[src/rtl/bit_serializer.sv]
// bit_serializer
//   Parallel-to-serial bit-stream source for the downstream sequence detector.
//   Accepts WIDTH-bit words on a valid/ready handshake and shifts them out
//   MSB-first. Each bit is held for BIT_CYCLES clocks. Words may follow each
//   other with no idle gap between them.
//
//   Optional feature: define SER_PARITY_EN to append an even-parity bit after
//   the LSB. The parity bit is held for BIT_CYCLES clocks and carries
//   frame_last.
//
// Ports
//   clk          clock, rising edge
//   reset        asynchronous, active-high reset
//   data_in      parallel word, captured on an accepted transfer
//   data_valid   upstream presents a word
//   data_ready   serializer accepts a word this cycle (0 while in reset)
//   ser_out      serial bit
//   ser_valid    ser_out carries a frame bit
//   frame_start  high for every cycle of the first bit of a frame
//   frame_last   high for every cycle of the final bit of a frame
//   busy         a frame is in progress
//
// state  | meaning
// IDLE   | no frame in flight, waiting for a word
// SHIFT  | shifting data bits out, MSB first
// PARITY | holding the even-parity bit (SER_PARITY_EN only)
module bit_serializer #(
  parameter int WIDTH      = 8,
  parameter int BIT_CYCLES = 1
) (
  input  logic             clk,
  input  logic             reset,
  input  logic [WIDTH-1:0] data_in,
  input  logic             data_valid,
  output logic             data_ready,
  output logic             ser_out,
  output logic             ser_valid,
  output logic             frame_start,
  output logic             frame_last,
  output logic             busy
);

  localparam int CW = (WIDTH > 1) ? $clog2(WIDTH) : 1;
  localparam int HW = (BIT_CYCLES > 1) ? $clog2(BIT_CYCLES) : 1;

  localparam logic [1:0] IDLE   = 2'd0;
  localparam logic [1:0] SHIFT  = 2'd1;
`ifdef SER_PARITY_EN
  localparam logic [1:0] PARITY = 2'd2;
`endif

  logic [1:0]       state;
  logic [WIDTH-1:0] shreg;
  logic [CW-1:0]    bit_cnt;
  logic [HW-1:0]    hold_cnt;
`ifdef SER_PARITY_EN
  logic             par_q;
`endif

  logic hold_last;
  logic bit_last;
  logic frame_end;
  logic xfer;

  // With BIT_CYCLES=1 the hold counter stays 0 and every cycle is a wrap.
  assign hold_last = (hold_cnt == HW'(BIT_CYCLES - 1));
  assign bit_last  = (bit_cnt == CW'(WIDTH - 1));

`ifdef SER_PARITY_EN
  assign frame_end = (state == PARITY) && hold_last;
`else
  assign frame_end = (state == SHIFT) && bit_last && hold_last;
`endif

  // Ready only in IDLE or in the very last cycle of a frame. This lets the
  // next word start with no bubble.
  assign data_ready = !reset && ((state == IDLE) || frame_end);
  assign xfer       = data_valid && data_ready;

  always_ff @(posedge clk or posedge reset) begin
    if (reset) begin
      state    <= IDLE;
      shreg    <= '0;
      bit_cnt  <= '0;
      hold_cnt <= '0;
`ifdef SER_PARITY_EN
      par_q    <= 1'b0;
`endif
    end else if (xfer) begin
      // A transfer is only possible in IDLE or at frame end, so a reload
      // takes priority over normal sequencing.
      state    <= SHIFT;
      shreg    <= data_in;
      bit_cnt  <= '0;
      hold_cnt <= '0;
`ifdef SER_PARITY_EN
      par_q    <= ^data_in;
`endif
    end else begin
      case (state)
        SHIFT: begin
          if (hold_last) begin
            hold_cnt <= '0;
            if (bit_last) begin
`ifdef SER_PARITY_EN
              state <= PARITY;
`else
              state <= IDLE;
`endif
            end else begin
              shreg   <= shreg << 1;
              bit_cnt <= bit_cnt + CW'(1);
            end
          end else begin
            hold_cnt <= hold_cnt + HW'(1);
          end
        end
`ifdef SER_PARITY_EN
        PARITY: begin
          if (hold_last) begin
            hold_cnt <= '0;
            state    <= IDLE;
          end else begin
            hold_cnt <= hold_cnt + HW'(1);
          end
        end
`endif
        default: state <= IDLE;
      endcase
    end
  end

  // Outputs decode registered state only; there is no path from data_in or data_valid.
  always_comb begin
    ser_valid   = 1'b0;
    ser_out     = 1'b0;
    frame_start = 1'b0;
    frame_last  = 1'b0;
    if (state == SHIFT) begin
      ser_valid   = 1'b1;
      ser_out     = shreg[WIDTH-1];
      frame_start = (bit_cnt == '0);
`ifndef SER_PARITY_EN
      frame_last  = bit_last;
`endif
    end
`ifdef SER_PARITY_EN
    if (state == PARITY) begin
      ser_valid  = 1'b1;
      ser_out    = par_q;
      frame_last = 1'b1;
    end
`endif
  end

  assign busy = ser_valid;

endmodule

[config.mk]
export PLATFORM = ihp-sg13g2
export DESIGN_NAME = bit_serializer
export DESIGN_NICKNAME = d
export VERILOG_FILES = /design/src/rtl/bit_serializer.sv
export SDC_FILE = /design/constraint.sdc
export NUM_CORES = 1
export LEC_CHECK = 0
export BUFFER_PORTS_ARGS = -buffer_cell sg13g2_buf_4
export CAP_MARGIN = 20
export CORE_AREA = 20 20 83 86
export DETAILED_ROUTE_END_ITERATION = 8
export DIE_AREA = 0 0 103 106
export PLACE_DENSITY = 0.53
export SYNTH_ARGS = -nofsm -noshare
export SYNTH_HDL_FRONTEND = slang
export SYNTH_SLANG_ARGS = --single-unit
[constraint.sdc]
create_clock -name clk -period 0.95 [get_ports clk]
set_input_delay 0.095 -clock clk [delete_from_list [all_inputs] [get_ports clk]]
set_output_delay 0.095 -clock clk [all_outputs]
set_load 0.1 [all_outputs]
==> results of run 1 <==
[metrics by stage]
step / power (uW) / setup TNS (ps)
final: 2480 / 0
after global routing: 2600 / -52.8
after CTS: 2470 / 0
after detailed placement: 2260 / 0
after global placement: 2260 / 0
after floorplan: 1920 / -468
[cells in the mapped netlist]
cell type,count
sg13g2_inv_1,3
sg13g2_xor2_1,1
sg13g2_mux2_1,12
sg13g2_dfrbpq_1,12
sg13g2_o21ai_1,3
sg13g2_buf_8,1
sg13g2_nand3_1,1
sg13g2_mux2_2,3
sg13g2_nand4_1,1
sg13g2_nand2_1,5
sg13g2_nor2_1,2
sg13g2_and2_1,3
sg13g2_nand2b_1,1
sg13g2_nand2_2,1
sg13g2_nor4_1,1
sg13g2_buf_1,1
sg13g2_nand2b_2,1
sg13g2_a21oi_1,1
[worst max-delay path: cells and delay by family (launching register included)]
family	cells	cell delay (ps)
simple gates	3	360
buf+inv	1	120
flops	1	200
[sequential cells by signal, indices dropped and copies added (netlist names)]
register	count
shreg	8
bit_cnt	3
state	1
[final timing paths]
check	from	to	slack, ps	cells past startpoint
max in group asynchronous	reset	bit_cnt[0]	480	3
max reg2reg	bit_cnt[2]	shreg[6]	160	4
min in group asynchronous	reset	shreg[2]	300	2
min	data_in[0]	shreg[0]	200	3
min reg2reg	shreg[4]	shreg[5]	330	1
max	bit_cnt[2]	data_ready	20	4
[final cells by class]
cell class                      instances  area, um2
Clock buffer                            4       34.5
Fill cell                             236       2290
Inverter                                3       18.1
Multi-Input combinational cell         36        488
Sequential cell                        12        591
Timing Repair Buffer                   26        348
[power by group]
part           internal (uW)  switching, uW
clock network           74.9            102
registers                997           82.0
logic                    549            676
[cells by family after synthesis]
kind of cell / share of synthesized area, %
xor+xnor: 1.31
compound gates: 3.28
mux: 25.1
flops: 53.1
buf+inv: 4.26
simple gates: 13.0
[repair_timing]
item	4_1_cts	5_1_grt
setup endpoints to repair	2	3
setup buffers	0	2
endpoints found under the hold margin	0	0
pin swaps	2	3
resized for setup	3	1
[routing by layer]
layer | global-route usage, % | up-vias | routed length [um]
Metal2 | 6.53 | 200 | 976
Metal3 | 4.61 | 2 | 901
Metal5 | 0 | - | 0
Metal4 | 0 | 0 | 3
Metal1 | - | 247 | -
==> impl_metrics.json, run 1 <==
{
  "final.min_clock_period_ps": 929,
  "worstHoldPathType": "in2reg",
  "leading_cell_types_in_the_layout_fill_and_taps_excluded": "15 x sg13g2_buf_4, 12 x sg13g2_mux2_1, 10 x sg13g2_dfrbpq_1",
  "cts_clk_pin_slew_worst_paths_ps": 60,
  "die_w_um": 103,
  "powerDensity_nw_per_um2": 1680,
  "cts_inserted_buffers": 3,
  "yosysWarningCount": 1,
  "final_design_area_no_fill_um2": 1480,
  "initial_core_util_pct": 29.3,
  "clock_tree.buffer_depth": 2,
  "post_synthesis_to_final_layout_area_growth_pct": 33.8,
  "hold_viol": 0,
  "drc": 0,
  "endpoint_kind": "output pin",
  "insertedDiodeCount": 0,
  "gp_routability_congestion": 0.500,
  "syn-cell-area_um2": 1110,
  "antenna_violating_nets_post_route": 0,
  "drt_pre_antenna_iters": 2,
  "routed_wire_length_per_instance_um": 23.2,
  "core.rowCount": 16,
  "synth_top_cell_by_area": "sg13g2_dfrbpq_1",
  "root_buffer": "sg13g2_buf_2",
  "p_leak_uw": 0.154,
  "place_area_um2": 1410,
  "finalNetCount": 93,
  "instances_no_fill": 81,
  "overflow": 0,
  "synth_area_leaders": "sg13g2_dfrbpq_1 53%, sg13g2_mux2_1 20%, sg13g2_mux2_2 5.4%",
  "wl_um": 1880,
  "initialDrtViolationCount": 18,
  "final.setup.worst_slack_ps": 21.1,
  "post_synth.cell_area_avg_um2": 20.9,
  "cells_after_synthesis": 53,
  "fin_crit_sh_pct": 97.8,
  "synth.net_count": 64,
  "number_of_antenna_violations_at_the_first_check_in_global_routing": 0,
  "clkSinkCount": 12,
  "outcome": "finished clean",
  "worst_clock_skew_ps": 6.25,
  "pin_count_of_the_biggest_net_entering_global_routing": 9,
  "final-max-slew-violation-count": 0,
  "grt_pass1_wl_um": 3120,
  "post_route_cells_drive_above_1_share_pct": 40.7,
  "relSlewSlack_pct": 91.7,
  "yosys_register_bits": 12,
  "finalCoreUtilization_pct": 39.2,
  "max_cap_viol": 0,
  "grt.total_usage_pct": 2.72,
  "synthDistinctLibCells": 18,
  "detailroute.via_count": 449,
  "clock_tree_from_tritoncts": "done",
  "die-height_um": 106,
  "tightest_slew_ps": 207,
  "area_inside_the_core_boundary_um2": 3770,
  "count_of_input_and_output_buffers": 16,
  "grt_setup_unrepaired": "true",
  "worst_skew_pair.late_latency_ps": 170,
  "layout.cells.most_common": "sg13g2_buf_4",
  "worst_path_largest_cell_delay_ps": 200,
  "setup_viol_count_final": 0,
  "endpoint_required_time_on_the_critical_path_ps": 850,
  "synth_top_area_share_pct": 53.1,
  "avgViaCountPerCell": 5.54,
  "power.ir.vdd_worst_v": 0.00718,
  "cts_hold_repair.buffers": 0,
  "number_of_max_fanout_violations_in_the_final_report": 0,
  "tap-cell-count": 0,
  "grt_pass1_vias": 487,
  "max_freq_ghz": 1.08,
  "design.die.area_um2": 10900,
  "dp_hpwl_um": 1520,
  "dpl.cell_count": 75,
  "worst_path_max_delay_cell": "sg13g2_dfrbpq_2",
  "detailedPlace.worstSlack_ps": 113,
  "crit_path_cell_trace": "nand3_1, and2_2, nor2_2, buf_8",
  "clock_tree.htree_level_count": 1,
  "element_type_at_the_critical_path_start": "flop",
  "boundaryPins": 17,
  "synth_sequential_area_ratio_pct": 53.1,
  "path_max_fanout": 3,
  "fin_worst_hold_slack_ps": 204,
  "critPathKind": "reg2out",
  "worst-endpoint-arrival_ps": 830
}
Power figures use the tool's default switching activity.
==> run 2, diff against run 1 <==
==> constraint.sdc (replaced) <==
create_clock -name clk -period 0.95 [get_ports clk]
set_input_delay 0.095 -clock clk [delete_from_list [all_inputs] [get_ports clk]]
set_output_delay 0.095 -clock clk [all_outputs]
set_load 0.01 [all_outputs]
==> run 2 against run 1 <==
  * Setup slack worse by 4.1 ps
  * Sequential cell count stayed put
  * Highest routed layer is now Metal3
  * Critical path depth is 2 higher
  * Combinational power down 30%
  * Count of clock-buffer cells in the layout shrank 1
  * Die area stayed put
  * Total power shrank 15%
  * Fmax fell by 0.44%
  * Largest cell class unchanged
  * Critical path type is now reg2reg
  * Routed wire length up 2.5%
  * Critical endpoint is now shreg[6]
==> impl_metrics.json, run 2 (synthesis results as in run 1) <==
{
  "routed_wire_length_per_instance_um": 23.2,
  "cts_inserted_buffers": 3,
  "initial_core_util_pct": 29.3,
  "wl_metal2_um": 898,
  "element_type_at_the_critical_path_start": "flop",
  "detailroute.via_count": 462,
  "fin_crit_sh_pct": 98.2,
  "endpoint_kind": "flop",
  "number_of_antenna_violations_at_the_first_check_in_global_routing": 0,
  "cellInternalPower_uw": 1590,
  "worstHoldPathType": "in2reg",
  "share_of_total_power_in_the_clock_network_pct": 7.8,
  "dp_hpwl_um": 1500,
  "post_synthesis_to_final_layout_area_growth_pct": 34.8,
  "number_of_max_fanout_violations_in_the_final_report": 0,
  "tightest_slew_ps": 177,
  "relSlewSlack_pct": 92.9,
  "clock_tree_from_tritoncts": "done",
  "gp_routability_congestion": 0.503,
  "avgViaCountPerCell": 5.57,
  "powerDensity_nw_per_um2": 1410,
  "grt.total_usage_pct": 2.55,
  "largest_register": "shreg",
  "clkSinkCount": 12,
  "finalNetCount": 96,
  "insertedDiodeCount": 0,
  "count_of_input_and_output_buffers": 16,
  "initialDrtViolationCount": 16,
  "final-max-slew-violation-count": 0,
  "leading_cell_types_in_the_layout_fill_and_taps_excluded": "16 x sg13g2_buf_4, 12 x sg13g2_mux2_1, 10 x sg13g2_dfrbpq_1",
  "worst_clock_skew_ps": 3.29,
  "timing.rr.start": "bit_cnt[2]",
  "worst_skew_pair.late_latency_ps": 170,
  "worst_path_max_delay_cell": "sg13g2_dfrbpq_2",
  "power_switching_share_pct": 24.1,
  "grt_pass1_wl_um": 2990,
  "path_max_fanout": 7,
  "grt_setup_unrepaired": "true",
  "max_cap_viol": 0,
  "boundaryPins": 17,
  "pin_count_of_the_biggest_net_entering_global_routing": 8,
  "drc": 0,
  "final.setup.worst_slack_ps": 17.0,
  "overflow": 0,
  "detailedPlace.worstSlack_ps": 129,
  "post_route_cells_drive_above_1_share_pct": 39.8,
  "clock_tree.htree_level_count": 1,
  "final.min_clock_period_ps": 933,
  "worst_path_largest_cell_delay_ps": 210,
  "root_buffer": "sg13g2_buf_2",
  "layout.cells.most_common": "sg13g2_buf_4",
  "biggestRegsByFlops": "shreg: 8 flops, bit_cnt: 3 flops, state: 1 flops",
  "cp.buffers_inverters": 3,
  "min-delay-start": "data_in[0]",
  "tap-cell-count": 0,
  "clock_tree.buffer_depth": 2,
  "area_inside_the_core_boundary_um2": 3770,
  "finalCoreUtilization_pct": 39.5,
  "wl_um": 1930,
  "crit_start": "bit_cnt[2]",
  "antenna_violating_nets_post_route": 0,
  "routed_metal4_length_um": 0,
  "setup_viol_count_final": 0,
  "die_w_um": 103,
  "cts_clk_pin_slew_worst_paths_ps": 70,
  "critPathMostFrequentCell": "sg13g2_buf_1",
  "power_switching_uw": 506,
  "hold_viol": 0,
  "worst-endpoint-arrival_ps": 990,
  "power.combinational.fraction_pct": 41.1,
  "design.die.area_um2": 10900,
  "drt_pre_antenna_iters": 4,
  "path_delay_family": "buffers and inverters",
  "crit_path_cell_trace": "nand3_1, buf_1, buf_1, nand2_2, buf_8, mux2_1",
  "power.ir.vdd_worst_v": 0.00746,
  "largest_reg_flops": 8,
  "die-height_um": 106,
  "wl_metal3_um": 1030,
  "grt_pass1_vias": 482,
  "outcome": "finished clean",
  "critPathKind": "reg2reg",
  "power.sequential.fraction_pct": 51.0,
  "core.rowCount": 16,
  "report.power.total_uw": 2100,
  "max_freq_ghz": 1.07,
  "p_leak_uw": 0.153,
  "endpoint_required_time_on_the_critical_path_ps": 1010
}
run 2: changes by cell type in the layout (fill, tap and decap cells not counted):
cell           previous run  this run
sg13g2_buf_4             15        16
sg13g2_inv_1              2         3
sg13g2_nor4_1             0         1
sg13g2_buf_2              4         5
sg13g2_inv_2              1         0
sg13g2_nor4_2             1         0
run 2: per-layer routing:
| metal | part of all wire, % | up-vias | track usage [%] |
|---|---|---|---|
| Metal5 | 0 | - | 0 |
| Metal4 | 0 | 0 | 0 |
| Metal3 | 53 | 0 | 5.04 |
| Metal2 | 47 | 210 | 5.15 |
| Metal1 | - | 252 | - |
run 2: layout make-up:
cell class,count,area (um2)
fillers,239,2280
flip-flops and latches,12,591
multi-input cells,36,477
repair buffers,29,379
clock buffers,3,27.2
inverters,3,16.3
run 2: timing repair:
| action | CTS | global route |
|---|---|---|
| hold buffers | 0 | 0 |
| endpoints found under the hold margin | 0 | 0 |
| resized for setup | 0 | 7 |
| pin swaps | 1 | 1 |
| endpoints found under the setup margin | 1 | 1 |
| setup buffers | 1 | 4 |
run 2: final timing paths:
path                             to  slack (ps)  depth (start not counted)
setup / recovery           shreg[6]          20                          6
hold / removal             shreg[0]         200                          3
setup reg to reg           shreg[6]          20                          6
hold reg to reg            shreg[7]         320                          1
max in group asynchronous  shreg[1]         550                          3
min in group asynchronous  shreg[2]         280                          2
run 2: worst reg2reg max path, stage by stage, from the launching register on:
cell and delay [ps]:
sg13g2_dfrbpq_2 210, sg13g2_nand3_1 100, sg13g2_buf_1 90, sg13g2_buf_1 70, sg13g2_nand2_2 100, sg13g2_buf_8 100
sg13g2_mux2_1 150
run 2: stage by stage:
step	hold WS (ps)	cell area, um2	instances	TNS [ps]
after floorplan	228	1110	53	0
after global placement	310	1400	75	0
after detailed placement	314	1400	75	0
after CTS	194	1440	79	0
after global routing	181	1490	83	-125
final	196	1490	83	0
run 2: power by group through the flow:
| stage | registers [uW] | clock network [uW] | logic, uW |
|---|---|---|---|
| 5_1_grt | 1090 | 188 | 939 |
| 6_report | 1070 | 164 | 864 |
| 2_1_floorplan | 1100 | 0 | 460 |
| 3_3_place_gp | 1080 | 0 | 764 |
| 3_5_place_dp | 1080 | 0 | 757 |
| 4_1_cts | 1070 | 169 | 773 |
==> run 3, diff against run 2 <==
--- a/config.mk
+++ b/config.mk
@@ -7,9 +7,9 @@
 export LEC_CHECK = 0
 export BUFFER_PORTS_ARGS = -buffer_cell sg13g2_buf_4
 export CAP_MARGIN = 20
-export CORE_AREA = 20 20 83 86
+export CORE_AREA = 35 35 98 101
 export DETAILED_ROUTE_END_ITERATION = 8
-export DIE_AREA = 0 0 103 106
+export DIE_AREA = 0 0 133 136
 export PLACE_DENSITY = 0.53
 export SYNTH_ARGS = -nofsm -noshare
 export SYNTH_HDL_FRONTEND = slang
==> run 3 against run 2 <==
  * Core utilization down 1.5 points
  * Setup slack gained 60 ps
  * Routed wire length increased by 12%
  * Total power down 1.1%
  * Design area fell by 3.0%
  * Non-clock buffer count fell by 3
  * Final cell count down 3.6%
  * Largest power group unchanged
  * Die area is 66% higher
  * Register-to-register slack improved by 70 ps
  * Clock power shrank 4%
  * Clock skew is essentially flat
==> impl_metrics.json, run 3 (synthesis results as in run 1) <==
{
  "cp.buffers_inverters": 2,
  "capture_point_of_the_worst_reg_to_reg_path": "shreg[3]",
  "drc": 0,
  "worst_path_max_delay_cell": "sg13g2_dfrbpq_1",
  "pin_count_of_the_biggest_net_entering_global_routing": 9,
  "largest_register": "shreg",
  "whs_path_depth": 3,
  "grt_pass1_vias": 455,
  "area_inside_the_core_boundary_um2": 3800,
  "clock_tree.htree_level_count": 1,
  "tightest_slew_ps": 213,
  "root_buffer": "sg13g2_buf_2",
  "fin_worst_hold_slack_ps": 202,
  "fillCellCount": 249,
  "grt_setup_unrepaired": "false",
  "critPathKind": "reg2out",
  "routed_wire_length_per_instance_um": 26.9,
  "drt_pre_antenna_iters": 4,
  "hold_viol": 0,
  "multi_input_comb_area_um2": 488,
  "share_of_total_power_in_the_clock_network_pct": 7.6,
  "initialDrtViolationCount": 15,
  "tap-cell-count": 0,
  "endpoint_kind": "output pin",
  "cellInternalPower_uw": 1570,
  "power_switching_uw": 507,
  "dp_hpwl_um": 1800,
  "overflow": 0,
  "worst_clock_skew_ps": 3.01,
  "endpoint_required_time_on_the_critical_path_ps": 850,
  "crit_start": "bit_cnt[0]",
  "hold_path_end": "shreg[0]",
  "worst_skew_pair.late_latency_ps": 160,
  "final-max-slew-violation-count": 0,
  "min-delay-start": "data_in[0]",
  "fin_crit_sh_pct": 91.9,
  "r2r_depth": 5,
  "setup_viol_count_final": 0,
  "p_leak_uw": 0.155,
  "seq_area_um2": 590,
  "path_delay_family": "buffers and inverters",
  "clock_tree_from_tritoncts": "done",
  "element_type_at_the_critical_path_start": "flop",
  "die_w_um": 133,
  "largest_reg_flops": 8,
  "place_area_um2": 1380,
  "dpl.cell_count": 74,
  "instances_no_fill": 80,
  "layout.cells.most_common": "sg13g2_buf_4",
  "max_freq_ghz": 1.15,
  "timing.rr.start": "bit_cnt[2]",
  "power_switching_share_pct": 24.4,
  "outcome": "finished clean",
  "post_route_cells_drive_above_1_share_pct": 38.8,
  "clock_tree.buffer_depth": 2,
  "finalNetCount": 93,
  "grt.total_usage_pct": 1.70,
  "cts_inserted_buffers": 3,
  "wl_um": 2150,
  "power.combinational.fraction_pct": 40.4,
  "number_of_antenna_violations_at_the_first_check_in_global_routing": 0,
  "grt_pass1_wl_um": 3170,
  "boundaryPins": 17,
  "cts_clk_pin_slew_worst_paths_ps": 60,
  "worst_path_largest_cell_delay_ps": 200,
  "antenna_violating_nets_post_route": 0,
  "powerDensity_nw_per_um2": 1440,
  "regToRegSetupSlack_ps": 90,
  "clkSinkCount": 12,
  "crit_path_cell_trace": "buf_1, nor4_2, buf_4",
  "relSlewSlack_pct": 91.5,
  "gp_routability_congestion": 0.487,
  "detailroute.via_count": 423,
  "worstHoldPathType": "in2reg",
  "power.ir.vdd_worst_v": 0.00604,
  "number_of_max_fanout_violations_in_the_final_report": 0,
  "design.die.area_um2": 18100,
  "power.sequential.fraction_pct": 52.0,
  "die-height_um": 136,
  "cts_hold_repair.buffers": 0,
  "biggestRegsByFlops": "shreg: 8 flops, bit_cnt: 3 flops, state: 1 flops",
  "leading_cell_types_in_the_layout_fill_and_taps_excluded": "16 x sg13g2_buf_4, 12 x sg13g2_mux2_1, 11 x sg13g2_dfrbpq_1",
  "path_max_fanout": 6,
  "initial_core_util_pct": 29.1,
  "post_synthesis_to_final_layout_area_growth_pct": 30.7,
  "finalSetupTns_ps": 0,
  "count_of_input_and_output_buffers": 16,
  "avgViaCountPerCell": 5.29,
  "insertedDiodeCount": 0,
  "max_cap_viol": 0,
  "core.rowCount": 16,
  "final_design_area_no_fill_um2": 1450,
  "worst-endpoint-arrival_ps": 780,
  "final.min_clock_period_ps": 873
}
-- run 3: per-layer routing --
metal / routed length [um] / track usage, %
Metal2: 1090 / 3.65
Metal4: 5 / 0
Metal3: 1060 / 3.21
Metal5: 0 / 0
-- run 3: timing repair --
item                                    in CTS  in global routing
endpoints found under the setup margin       1                  3
pin swaps                                    1                  1
resized for setup                            0                  4
setup buffers                                1                  2
-- run 3: stage by stage --
step	total power, uW	worst slack [ps]	util (%)
final	2080	77.3	38.0
after global routing	2210	5.44	38.0
after floorplan	1560	172	-
after global placement	1890	99.6	36.3
after detailed placement	1900	89.8	36.3
after CTS	2060	12.6	37.2
-- run 3: power groups by stage --
stage | Combinational [uW] | Clock [uW] | Sequential, uW
floorplan | 460 | 0 | 1100
global placement | 806 | 0 | 1090
detailed placement | 815 | 0 | 1090
CTS | 824 | 163 | 1080
global route | 926 | 179 | 1100
finish | 840 | 157 | 1080
-- run 3: layout make-up --
| type | count | area share [%] |
|---|---|---|
| Timing Repair Buffer | 26 | 22.5 |
| Inverter | 3 | 1.13 |
| Sequential cell | 12 | 40.8 |
| Multi-Input combinational cell | 36 | 33.8 |
| Clock buffer | 3 | 1.88 |
-- run 3: worst max-delay path by stage --
| stage | cells past startpoint | end |
|---|---|---|
| after floorplan | 3 | shreg[4] |
| after global placement | 4 | shreg[3] |
| after detailed placement | 5 | shreg[7] |
| after CTS | 4 | data_ready |
| after global routing | 4 | frame_last |
| final | 3 | frame_start |
-- run 3: tightest hold or removal path, delay by kind of cell --
family,cells,cell delay [ps]
simple gates,1,70
buf+inv,1,60
mux,1,120
